## config.mk

```make
export PLATFORM = asap7
export DESIGN_NAME = senone_score_scheduler
export DESIGN_NICKNAME = d
export VERILOG_FILES = /design/src/rtl/senone_score_scheduler.sv
export SDC_FILE = /design/constraint.sdc
export NUM_CORES = 1
export LEC_CHECK = 0
export BUFFER_PORTS_ARGS = -buffer_cell BUFx2_ASAP7_75t_R
export CORE_AREA = 1 1 16.9 10.8
export CORNER = BC
export DETAILED_ROUTE_END_ITERATION = 8
export DIE_AREA = 0 0 17.9 11.8
export PLACE_DENSITY_LB_ADDON = 0.3
export SLEW_MARGIN = 20
export SYNTH_ARGS = -nofsm -noshare
export SYNTH_HDL_FRONTEND = slang
export SYNTH_SLANG_ARGS = --single-unit
```

## constraint.sdc

```tcl
# times in ps, capacitances in fF
create_clock -name clk -period 437 [get_ports clk]
set_input_delay 87.4 -clock clk [delete_from_list [all_inputs] [get_ports clk]]
set_output_delay 87.4 -clock clk [all_outputs]
set_load 5 [all_outputs]
```

## src/rtl/senone_score_scheduler.sv

```systemverilog
// Frame sequencer for senone scoring: scans score RAM through the shared max unit,
// captures the frame best, then rewrites each score normalised against that best.
module senone_score_scheduler #(
  parameter int unsigned ADDR_W = 12
) (
  input  logic              clk,
  input  logic              reset,
  input  logic              i_start,
  input  logic [ADDR_W:0]   i_senone_count,
  output logic              o_rd_en,
  output logic [ADDR_W-1:0] o_rd_addr,
  input  logic [15:0]       i_rd_data,
  output logic              o_wr_en,
  output logic [ADDR_W-1:0] o_wr_addr,
  output logic [15:0]       o_wr_data,
  output logic              o_max_clear,
  output logic              o_max_new_senone,
  output logic              o_max_last_senone,
  output logic [15:0]       o_max_score,
  input  logic [15:0]       i_max_best,
  input  logic              i_max_done,
  output logic [15:0]       o_best_score,
  output logic              o_busy,
  output logic              o_done
);

  localparam int unsigned CNT_W  = ADDR_W + 1;
  localparam int unsigned DATA_W = 16;
  localparam logic [CNT_W-1:0]  MAX_COUNT = CNT_W'(1) << ADDR_W;
  localparam logic [DATA_W-1:0] MOST_NEG  = 16'h8000;
  localparam logic [DATA_W-1:0] MOST_POS  = 16'h7FFF;

  typedef enum logic [2:0] {S_IDLE, S_SCAN, S_DRAIN, S_NORM, S_DONE} state_t;

  state_t              r_state;
  state_t              w_state_nxt;
  logic [CNT_W-1:0]    r_count;
  logic                r_rd_en;
  logic [ADDR_W-1:0]   r_rd_addr;
  logic                r_wr_en;
  logic [ADDR_W-1:0]   r_wr_addr;
  logic                r_max_clear;
  logic                r_max_new;
  logic                r_max_last;
  logic [DATA_W-1:0]   r_best;
  logic                r_busy;
  logic                r_done;

  logic                w_accept;
  logic [CNT_W-1:0]    w_count_clamped;
  logic [ADDR_W-1:0]   w_last_addr;
  logic                w_at_last;
  logic                w_rd_en_nxt;
  logic [ADDR_W-1:0]   w_rd_addr_nxt;
  logic                w_max_clear_nxt;
  logic [DATA_W-1:0]   w_best_nxt;
  logic [CNT_W-1:0]    w_count_nxt;
  logic signed [DATA_W:0] w_diff;
  logic [DATA_W-1:0]   w_norm;

  assign w_accept        = i_start && (r_state == S_IDLE || r_state == S_DONE);
  assign w_count_clamped = (i_senone_count > MAX_COUNT) ? MAX_COUNT : i_senone_count;
  assign w_last_addr     = ADDR_W'(r_count - CNT_W'(1));
  assign w_at_last       = (r_rd_addr == w_last_addr);

  // 17-bit signed difference against the frame best, saturated to 16 bits
  assign w_diff = $signed({i_rd_data[DATA_W-1], i_rd_data}) - $signed({r_best[DATA_W-1], r_best});

  always_comb begin
    w_norm = w_diff[DATA_W-1:0];
    if (w_diff[DATA_W] != w_diff[DATA_W-1]) begin
      w_norm = w_diff[DATA_W] ? MOST_NEG : MOST_POS;
    end
  end

  always_ff @(posedge clk or posedge reset) begin
    if (reset) begin
      r_state <= S_IDLE;
    end else begin
      r_state <= w_state_nxt;
    end
  end

  // NORM holds one extra cycle with no read so the trailing write completes
  always_comb begin
    w_state_nxt = r_state;
    case (r_state)
      S_IDLE, S_DONE: begin
        w_state_nxt = S_IDLE;
        if (w_accept) begin
          w_state_nxt = (w_count_clamped == '0) ? S_NORM : S_SCAN;
        end
      end
      S_SCAN:  if (w_at_last)  w_state_nxt = S_DRAIN;
      S_DRAIN: if (i_max_done) w_state_nxt = S_NORM;
      S_NORM:  if (!r_rd_en)   w_state_nxt = S_DONE;
      default: w_state_nxt = S_IDLE;
    endcase
  end

  always_comb begin
    w_rd_en_nxt     = 1'b0;
    w_rd_addr_nxt   = '0;
    w_max_clear_nxt = 1'b0;
    w_best_nxt      = r_best;
    w_count_nxt     = r_count;
    case (r_state)
      S_IDLE, S_DONE: begin
        if (w_accept) begin
          w_max_clear_nxt = 1'b1;
          w_best_nxt      = MOST_NEG;
          w_count_nxt     = w_count_clamped;
          w_rd_en_nxt     = (w_count_clamped != '0);
        end
      end
      S_SCAN: begin
        if (!w_at_last) begin
          w_rd_en_nxt   = 1'b1;
          w_rd_addr_nxt = r_rd_addr + ADDR_W'(1);
        end
      end
      S_DRAIN: begin
        if (i_max_done) begin
          w_best_nxt  = i_max_best;
          w_rd_en_nxt = 1'b1;
        end
      end
      S_NORM: begin
        if (r_rd_en && !w_at_last) begin
          w_rd_en_nxt   = 1'b1;
          w_rd_addr_nxt = r_rd_addr + ADDR_W'(1);
        end
      end
      default: ;
    endcase
  end

  always_ff @(posedge clk or posedge reset) begin
    if (reset) begin
      r_count     <= '0;
      r_rd_en     <= 1'b0;
      r_rd_addr   <= '0;
      r_wr_en     <= 1'b0;
      r_wr_addr   <= '0;
      r_max_clear <= 1'b0;
      r_max_new   <= 1'b0;
      r_max_last  <= 1'b0;
      r_best      <= MOST_NEG;
      r_busy      <= 1'b0;
      r_done      <= 1'b0;
    end else begin
      r_count     <= w_count_nxt;
      r_rd_en     <= w_rd_en_nxt;
      r_rd_addr   <= w_rd_addr_nxt;
      r_wr_en     <= (r_state == S_NORM) && r_rd_en;
      r_wr_addr   <= ((r_state == S_NORM) && r_rd_en) ? r_rd_addr : '0;
      r_max_clear <= w_max_clear_nxt;
      r_max_new   <= (r_state == S_SCAN) && r_rd_en;
      r_max_last  <= (r_state == S_SCAN) && r_rd_en && w_at_last;
      r_best      <= w_best_nxt;
      r_busy      <= (w_state_nxt == S_SCAN) || (w_state_nxt == S_DRAIN) || (w_state_nxt == S_NORM);
      r_done      <= (w_state_nxt == S_DONE);
    end
  end

  // RAM read data passes straight through, gated so idle values stay at zero
  assign o_max_score       = r_max_new ? i_rd_data : '0;
  assign o_wr_data         = r_wr_en ? w_norm : '0;
  assign o_rd_en           = r_rd_en;
  assign o_rd_addr         = r_rd_addr;
  assign o_wr_en           = r_wr_en;
  assign o_wr_addr         = r_wr_addr;
  assign o_max_clear       = r_max_clear;
  assign o_max_new_senone  = r_max_new;
  assign o_max_last_senone = r_max_last;
  assign o_best_score      = r_best;
  assign o_busy            = r_busy;
  assign o_done            = r_done;

endmodule

```

==> results_dict.tcl, run 1 <==
set metrics [dict create \
    min_path_type "reg2reg" \
    max_clock_freq_ghz 2.131 \
    place.port_buffers 127 \
    seq_power_share_pct 25.6 \
    cp_slowest_stage_delay_ps 33 \
    vias_per_cell 6.708 \
    max_cap_violations 0 \
    cp-start-kind "input port" \
    pwr-share-comb_pct 57.8 \
    hpwl_um 1189 \
    grt_overflow 0 \
    hp-start "o_rd_en" \
    crit_buf_inv 4 \
    cp.arrival_ps 382 \
    area_growth_pct 33.61 \
    dpl-instance-area_um2 75.44 \
    p_int_w 0.0006195 \
    violations "setup timing" \
    first_pass_iters 4 \
    core-area_um2 153.8 \
    start_util_pct 38.90 \
    drive_gt1_share_pct 48.49 \
    finalPower_w 0.001072 \
    antenna_left 0 \
    post-place-ws_ps -55.86 \
    clk_latency_ps 46 \
    outcome "complete, but fails checks" \
    setup.worst_path.end_class "output pin" \
    wl_per_cell_um 2.071 \
    place.gp.congestion 0.6007 \
    fin_hold_ws_ps 44.35 \
    pwr-share-clk_pct 16.6 \
    finalWirelength_um 1524 \
    insertedDiodeCount 0 \
    leakagePower_nw 48.46 \
    final.min_clock_period_ps 469.4 \
    grt_max_degree 39 \
    clk_pin_slew_ps 16 \
    power_density_nw_per_um2 13410 \
    fin_worst_skew_ps 3.011 \
    setup_viol 15 \
    grt_setup_unrepaired "true" \
    synth.avg_cell_area_um2 0.1375 \
    synth_cell_type_count 42 \
    die_width_um 17.90 \
    first_iter_violations 88 \
    track_usage_pct 8.672 \
    synth-seq-cells 61 \
    required_ps 350 \
    die_h_um 11.80 \
    sw_frac_of_total_pct 42.22 \
    fin_nets 710 \
    clock-sinks 61 \
    rows 36 \
    grt_pass1_wl_um 2322 \
    wl_m4_um 150 \
    grt_pass1_vias 4576 \
    clockBufferDepth 2 \
    cp_max_fo 7 \
    path_cells "BUFx2 > OA211x2 > OR3x1 > AO211x2 > AO221x1 > MAJx2 > OAI21x1 > FAx1 > BUFx3 > NOR2x2 > BUFx3 > OR3x1 > AOI211x1 > OR4x2 > BUFx6f" \
    mostFrequentLayoutCell "BUFx2" \
    finalSetupTns_ps -406.7 \
    ir_worst_vdd_mv 3.554 \
    worstSetupPathType "in2out" \
    cp_slowest_cell "OR4x2" \
    r2r-start "r_state[1]" \
    power_switching_w 0.0004526 \
    io_pins 128 \
    cts_root_buffer "BUFx4" \
    cts_tree "built" \
    finalHoldViolCount 0 \
    mostFrequentLayoutCells "111 x BUFx2, 67 x INVx1, 61 x DFFASRHQNx1, 61 x TIEHIx1, 39 x BUFx3" \
    cts-buffers-inserted 9 \
    timing.slew.headroom_pct 56.53 \
    worst_pin_slew_ps 139.1 \
    drc 0 \
    slew_viol_final 0 \
    worst_slack_ps -32.35 \
    wirelength_m2_um 681 \
    ys.warnings.count 1 \
    syn_inst 435 \
    fin_crit_sh_pct 107.4 \
    dieArea_um2 211.2 \
    crit_path_start "i_rd_data[2]" \
    synthesis.area_um2 59.82 \
    detailroute.via_count 4937 \
    final_area_um2 79.93 \
    route.m3.wl_um 620 \
    cp_top_family "compound AO/OA/AOI/OAI gates" \
    htreeDepth 3 \
    ys_seq_area_share_pct 38.65 \
]
through the flow:
| stage | utilization, % | std cells |
|---|---|---|
| after floorplan | - | 495 |
| after global placement | 49.05 | 710 |
| after detailed placement | 49.05 | 710 |
| after CTS | 51.23 | 733 |
| after global routing | 51.97 | 736 |
| final | 51.97 | 736 |
cell families (layout without fill, tap and decap cells):
logic type,after synthesis,in the layout,synth area share (%)
and+or+nand+nor,146,146,22.91
AOI/OAI and AO/OA,88,88,17.01
buffers and inverters,87,256,7.604
DFF,61,61,38.65
xor gates and xnor gates,42,42,11.31
adders and majority gates,10,10,2.437
other,1,61,0.07312
flip-flops by register name, summed over array words and instances (netlist names):
signal and count:
o_wr_en 1, o_busy 1, r_count 12, o_rd_addr 12
o_done 1, o_best_score 16, o_wr_addr 12, o_max_last_senone 1
o_max_new_senone 1, r_state 2, o_rd_en 1, o_max_clear 1
timing repair:
| action | CTS | global route |
|---|---|---|
| hold buffers | 0 | 0 |
| pin swaps | 4 | 3 |
| resized for setup | 25 | 34 |
| cloned | 2 | 0 |
| endpoints found under the setup margin | 15 | 15 |
| setup buffers | 5 | 4 |
area by class of cell:
cell class,instances,area [µm²]
Clock buffer,12,1.560
Sequential cell,61,23.12
Tap cell,72,2.100
Clock inverter,4,0.3353
Inverter,70,3.106
Timing Repair Buffer,170,14.42
Multi-Input combinational cell,286,32.62
Tie cell,61,2.668
Fill cell,841,73.86
power groups by stage:
stage / Combinational (W) / Clock [W] / Sequential [W]
2_1_floorplan: 0.000504 / 0 / 0.000256
3_3_place_gp: 0.000578 / 0 / 0.000277
3_5_place_dp: 0.000584 / 0 / 0.000278
4_1_cts: 0.000602 / 0.000181 / 0.000274
5_1_grt: 0.000642 / 0.000188 / 0.000278
6_report: 0.000620 / 0.000178 / 0.000274
final timing paths:
kind / slack, ps / depth (start not counted) / endpoint
max in group asynchronous: 299 / 3 / o_rd_addr[9]
min in group asynchronous: 65 / 2 / o_best_score[4]
min reg2reg: 44 / 1 / o_max_last_senone
max: -32 / 15 / o_wr_data[14]
max reg2reg: 183 / 6 / o_best_score[0]
min: 44 / 1 / o_max_last_senone
Yosys cell counts:
master / number / share of area, %
NAND3x1: 2 / 0.54
INVx2: 1 / 0.097
OA211x2: 6 / 1.2
OAI22x1: 1 / 0.24
TIEHIx1: 1 / 0.073
INVx1: 69 / 5.0
NOR3x1: 2 / 0.54
AND2x2: 30 / 4.4
OR4x1: 8 / 1.4
XOR2x2: 20 / 5.4
AND2x4: 4 / 0.97
BUFx6f: 3 / 0.73
OR5x1: 2 / 0.39
AOI21x1: 3 / 0.58
OAI21x1: 7 / 1.4
AND5x1: 1 / 0.19
AO211x2: 2 / 0.78
AO222x2: 2 / 0.58
OR2x2: 11 / 1.6
XNOR2x2: 20 / 5.4
FAx1: 2 / 0.68
BUFx2: 13 / 1.6
AO21x1: 39 / 5.7
XNOR2x1: 2 / 0.58
OA222x2: 1 / 0.29
NAND2x1: 12 / 1.8
OA31x2: 1 / 0.37
AO221x1: 3 / 0.73
AO32x1: 3 / 0.58
AO22x1: 12 / 2.6
AND3x2: 7 / 1.2
BUFx3: 1 / 0.15
OA22x2: 2 / 0.49
OR3x1: 12 / 1.8
MAJx2: 8 / 1.8
AND4x1: 7 / 1.2
AND3x1: 29 / 4.2
OA21x2: 3 / 0.51
DFFASRHQNx1: 61 / 39
AO31x2: 1 / 0.39
NOR2x1: 19 / 2.8
AOI211x1: 2 / 0.58
layer usage:
| layer | track usage (%) | up-vias | part of all wire, % |
|---|---|---|---|
| M1 | - | 1838 | - |
| M2 | 22.61 | 2668 | 45 |
| M3 | 14.67 | 339 | 41 |
| M4 | 2.977 | 92 | 9.8 |
| M5 | 2.621 | 0 | 4.7 |
| M6 | 0 | 0 | 0 |
| M7 | 0 | - | 0 |
No activity file was read; power rests on OpenSTA's default activity.
==> run 2: changes to the inputs <==
CORE_AREA = 0.8 0.8 16.7 10.6   (was 1 1 16.9 10.8)
DIE_AREA = 0 0 17.5 11.4   (was 0 0 17.9 11.8)
==> results_dict.tcl, run 2 (synthesized netlist as in run 1, its figures left out) <==
set metrics [dict create \
    insertedDiodeCount 0 \
    antenna_left 0 \
    rows 36 \
    start_util_pct 38.77 \
    power_density_nw_per_um2 13270 \
    r2r-end "o_best_score[1]" \
    clock-sinks 61 \
    grt_max_degree 36 \
    clockBufferDepth 2 \
    clk_latency_ps 47 \
    hp-start "o_rd_en" \
    cp.arrival_ps 380 \
    required_ps 350 \
    max_clock_freq_ghz 2.139 \
    cts_root_buffer "BUFx4" \
    largest_reg_flops 16 \
    setup_viol 14 \
    fin_crit_sh_pct 107.0 \
    finalWirelength_um 1490 \
    hold_buffers 0 \
    finalHoldViolCount 0 \
    fillCellCount 861 \
    dieArea_um2 199.5 \
    place.gp.congestion 0.5763 \
    final_area_um2 79.94 \
    mostFrequentLayoutCell "BUFx2" \
    detailroute.via_count 4928 \
    worstSetupPathType "in2out" \
    htreeDepth 3 \
    multi_input_comb_area_um2 32.69 \
    dpl-instance-area_um2 75.52 \
    violations "setup timing" \
    post-place-ws_ps -52.75 \
    outcome "complete, but fails checks" \
    cts-buffers-inserted 9 \
    worst_slack_ps -30.41 \
    hpwl_um 1176 \
    timing.slew.headroom_pct 60.41 \
    worst_pin_slew_ps 126.7 \
    ir_worst_vdd_mv 3.777 \
    track_usage_pct 9.105 \
    cp-start-kind "input port" \
    first_pass_iters 3 \
    die_h_um 11.40 \
    first_iter_violations 53 \
    reg2regPathDepth 6 \
    grt_pass1_vias 4656 \
    vias_per_cell 6.668 \
    r2r-start "r_state[0]" \
    mostFrequentLayoutCells "112 x BUFx2, 67 x INVx1, 61 x DFFASRHQNx1, 61 x TIEHIx1, 46 x BUFx3" \
    cts_tree "built" \
    place.port_buffers 127 \
    drc 0 \
    fin_worst_skew_ps 4.283 \
    hold-path-endpoint "o_max_last_senone" \
    r2r_slack_ps 179 \
    setup.worst_path.end_class "output pin" \
    grt_pass1_wl_um 2318 \
    hold-path-cell-count 1 \
    leakagePower_nw 48.65 \
    fin_cells 739 \
    core-area_um2 154.3 \
    slew_viol_final 0 \
    clk_pin_slew_ps 16 \
    seqCellArea_um2 23.12 \
    grt_overflow 0 \
    drive_gt1_share_pct 48.88 \
    die_width_um 17.50 \
    fin_nets 713 \
    area_growth_pct 33.63 \
    final.min_clock_period_ps 467.4 \
    io_pins 128 \
    wl_per_cell_um 2.016 \
    dp.cells 711 \
    max_cap_violations 0 \
    min_path_type "reg2reg" \
    grt_setup_unrepaired "true" \
    cp_max_fo 7 \
]
-- run 2: cell types whose count changed in the layout (fill, tap and decap cells not counted) --
cell and change:
BUFx3 +7, BUFx6f -4, AND2x2 -1, AND2x4 +1, AO22x1 -1, AO22x2 +1, BUFx2 +1, BUFx8 -1
INVx4 -1, INVx5 +1
-- run 2: what timing repair did --
action,4_1_cts,5_1_grt
resized for setup,54,2
setup buffers,9,1
pin swaps,8,8
cloned,2,0
setup endpoints to repair,15,15
-- run 2: where the power goes --
| group | internal, W | switching, W | leakage (nW) | total (W) |
|---|---|---|---|---|
| Sequential | 0.000211 | 0.0000629 | 6.37 | 0.000274 |
| Combinational | 0.000312 | 0.000304 | 40.8 | 0.000616 |
| Clock | 0.0000883 | 0.0000834 | 1.45 | 0.000172 |
-- run 2: worst max-delay path: stages --
cell and delay (ps):
BUFx2 17, OA211x2 25, OR3x1 24, AO211x2 19
AO221x1 26, MAJx2 22, OAI21x1 11, FAx1 30
BUFx3 19, NOR2x2 10, BUFx3 14, OR3x1 14
AOI211x1 8, OR4x2 33, BUFx6f 15
-- run 2: worst max path at each step --
stage	startpoint	to	slack, ps	cells past startpoint
CTS	o_best_score[8]	o_wr_data[14]	-32	15
finish	i_rd_data[2]	o_wr_data[14]	-30	15
floorplan	i_rd_data[1]	o_wr_data[14]	-26	11
global placement	i_rd_data[2]	o_wr_data[14]	-50	14
global route	o_best_score[8]	o_wr_data[14]	-45	15
detailed placement	i_rd_data[2]	o_wr_data[14]	-53	14
-- run 2: through the flow --
stage	power, W	hold WS (ps)	TNS (ps)	util, %
after detailed placement	0.0008607	44.68	-686.9	48.94
after floorplan	0.0007599	41.87	-286.5	-
after global routing	0.001096	46.27	-538.3	51.80
after global placement	0.0008549	45.12	-638.2	48.94
after CTS	0.001062	44.17	-270.6	51.70
final	0.001061	45.29	-330.2	51.80
-- run 2: layer usage --
layer / up-vias / wire length [µm] / GRT usage [%]
M6: 0 / 0 / 0
M1: 1841 / - / -
M4: 86 / 183 / 4.005
M5: 0 / 56 / 2.470
M2: 2660 / 623 / 22.81
M7: - / 0 / 0
M3: 341 / 625 / 15.83
-- run 2: layout make-up --
| class | count | share of cell area [%] |
|---|---|---|
| Sequential cell | 61 | 28.93 |
| Tie cell | 61 | 3.338 |
| Inverter | 70 | 3.885 |
| Tap cell | 72 | 2.626 |
| Timing Repair Buffer | 173 | 18.07 |
| Clock inverter | 4 | 0.4377 |
| Multi-Input combinational cell | 286 | 40.89 |
| Clock buffer | 12 | 1.824 |
==> run 3: changes to the inputs <==
PLACE_DENSITY = 0.62   (was unset)
PLACE_DENSITY_LB_ADDON = unset   (was 0.3)
==> results_dict.tcl, run 3 (synthesized netlist as in run 1, its figures left out) <==
set metrics [dict create \
    setup_viol 15 \
    cts-buffers-inserted 9 \
    fin_crit_sh_pct 107.4 \
    cp_max_fo 5 \
    slew_viol_final 0 \
    crit_path_end "o_wr_data[14]" \
    worst_slack_ps -32.45 \
    io_pins 128 \
    wl_m4_um 153 \
    htreeDepth 3 \
    track_usage_pct 9.293 \
    max_clock_freq_ghz 2.130 \
    power_density_nw_per_um2 13250 \
    area_growth_pct 33.76 \
    core-area_um2 154.3 \
    insertedDiodeCount 0 \
    required_ps 350 \
    dieArea_um2 199.5 \
    wl_per_cell_um 2.064 \
    r2r-end "o_best_score[2]" \
    antenna_left 0 \
    cp_slowest_stage_delay_ps 34 \
    crit_top_cell "BUFx3" \
    fin_nets 714 \
    r2r-start "r_state[0]" \
    start_util_pct 38.77 \
    rows 36 \
    finalHoldViolCount 0 \
    cp-start-kind "input port" \
    max_cap_violations 0 \
    first_pass_iters 4 \
    vias_per_cell 6.678 \
    detailroute.via_count 4942 \
    cp.depth 16 \
    clk_latency_ps 46 \
    grt_overflow 0 \
    final.min_clock_period_ps 469.4 \
    violations "setup timing" \
    crit_path_start "i_rd_data[8]" \
    reg2regPathDepth 6 \
    clock-sinks 61 \
    clk_pin_slew_ps 17 \
    die_h_um 11.40 \
    worstSetupPathType "in2out" \
    cp_top_family "simple AND/OR/NAND/NOR gates" \
    clockBufferDepth 2 \
    final_area_um2 80.02 \
    grt_pass1_vias 4545 \
    wirelength_m2_um 683 \
    grt_setup_unrepaired "true" \
    grt_max_degree 35 \
    path_cells "BUFx2 > BUFx3 > XOR2x2 > AND2x4 > AND4x1 > AO221x1 > MAJx2 > OAI21x1 > FAx1 > BUFx3 > NOR2x2 > BUFx3 > OR3x1 > AOI211x1 > OR4x2 > BUFx6f" \
    crit_buf_inv 5 \
    hpwl_um 1204 \
    cts_tree "built" \
    mostFrequentLayoutCells "113 x BUFx2, 67 x INVx1, 61 x DFFASRHQNx1, 61 x TIEHIx1, 44 x BUFx3" \
    cp_slowest_cell "FAx1" \
    drive_gt1_share_pct 48.80 \
    route.m3.wl_um 631 \
    r2r_slack_ps 181 \
    drc 0 \
    largest_reg_flops 16 \
    min_path_type "reg2reg" \
    timing.slew.headroom_pct 59.59 \
    first_iter_violations 110 \
    cts_root_buffer "BUFx4" \
    die_width_um 17.50 \
    finalWirelength_um 1527 \
    setup.worst_path.end_class "output pin" \
    place.port_buffers 127 \
    grt_pass1_wl_um 2352 \
    ir_worst_vdd_mv 3.797 \
    outcome "complete, but fails checks" \
    dpl-instance-area_um2 75.96 \
    place.gp.congestion 0.5598 \
    leakagePower_nw 48.63 \
    worst_pin_slew_ps 129.3 \
    hold_buffers 0 \
    cp.arrival_ps 382 \
    fin_worst_skew_ps 3.241 \
    finish.utilization_pct 51.85 \
    mostFrequentLayoutCell "BUFx2" \
]
run 3: final cells by class:
class,count,area (µm²)
Fill cell,854,74.30
Clock inverter,4,0.3645
Tap cell,72,2.100
Sequential cell,61,23.12
Multi-Input combinational cell,286,32.62
Inverter,70,3.106
Clock buffer,12,1.400
Timing Repair Buffer,174,14.64
Tie cell,61,2.668
run 3: worst min-delay path by stage:
stage,start,to,cells past startpoint
after floorplan,o_rd_en,o_max_last_senone,1
after global placement,o_rd_en,o_max_last_senone,1
after detailed placement,o_rd_en,o_max_last_senone,1
after CTS,o_rd_en,o_max_last_senone,1
after global routing,o_rd_en,o_max_last_senone,1
final,o_rd_en,o_max_last_senone,1
run 3: power breakdown:
part / internal [W] / total [W] / switching (W)
Sequential: 0.000211 / 0.000274 / 0.0000629
Clock: 0.0000835 / 0.000169 / 0.0000857
Combinational: 0.000312 / 0.000617 / 0.000306
run 3: worst reg2reg max path, stage delays in order, from the launching register on:
cell and delay [ps]:
DFFASRHQNx1 49, INVx1 14, OR3x1 48, INVx2 32, AO21x1 59, AND3x1 28, AO21x1 14
run 3: what timing repair did:
action | 4_1_cts | 5_1_grt
setup buffers | 5 | 1
resized for setup | 55 | 0
pin swaps | 16 | 2
endpoints found under the setup margin | 15 | 15
cloned | 2 | 0
run 3: per-stage QoR:
stage / setup TNS [ps] / setup slack (ps) / hold slack [ps] / total power (W) / cells
2_1_floorplan: -286.5 / -25.82 / 41.87 / 0.0007599 / 495
3_3_place_gp: -606.2 / -45.67 / 45.25 / 0.0008578 / 716
3_5_place_dp: -688.9 / -52.06 / 45.07 / 0.0008642 / 716
4_1_cts: -319.0 / -30.79 / 44.06 / 0.001063 / 739
5_1_grt: -531.5 / -44.28 / 45.83 / 0.001097 / 740
6_report: -347.7 / -32.45 / 45.18 / 0.001060 / 740
run 3: layer usage:
layer	GRT usage [%]	vias to the layer above	share of wire, %
M1	-	1844	-
M2	24.48	2674	45
M3	15.86	334	41
M4	3.097	90	10
M5	2.591	0	3.8
M6	0	0	0
M7	0	-	0
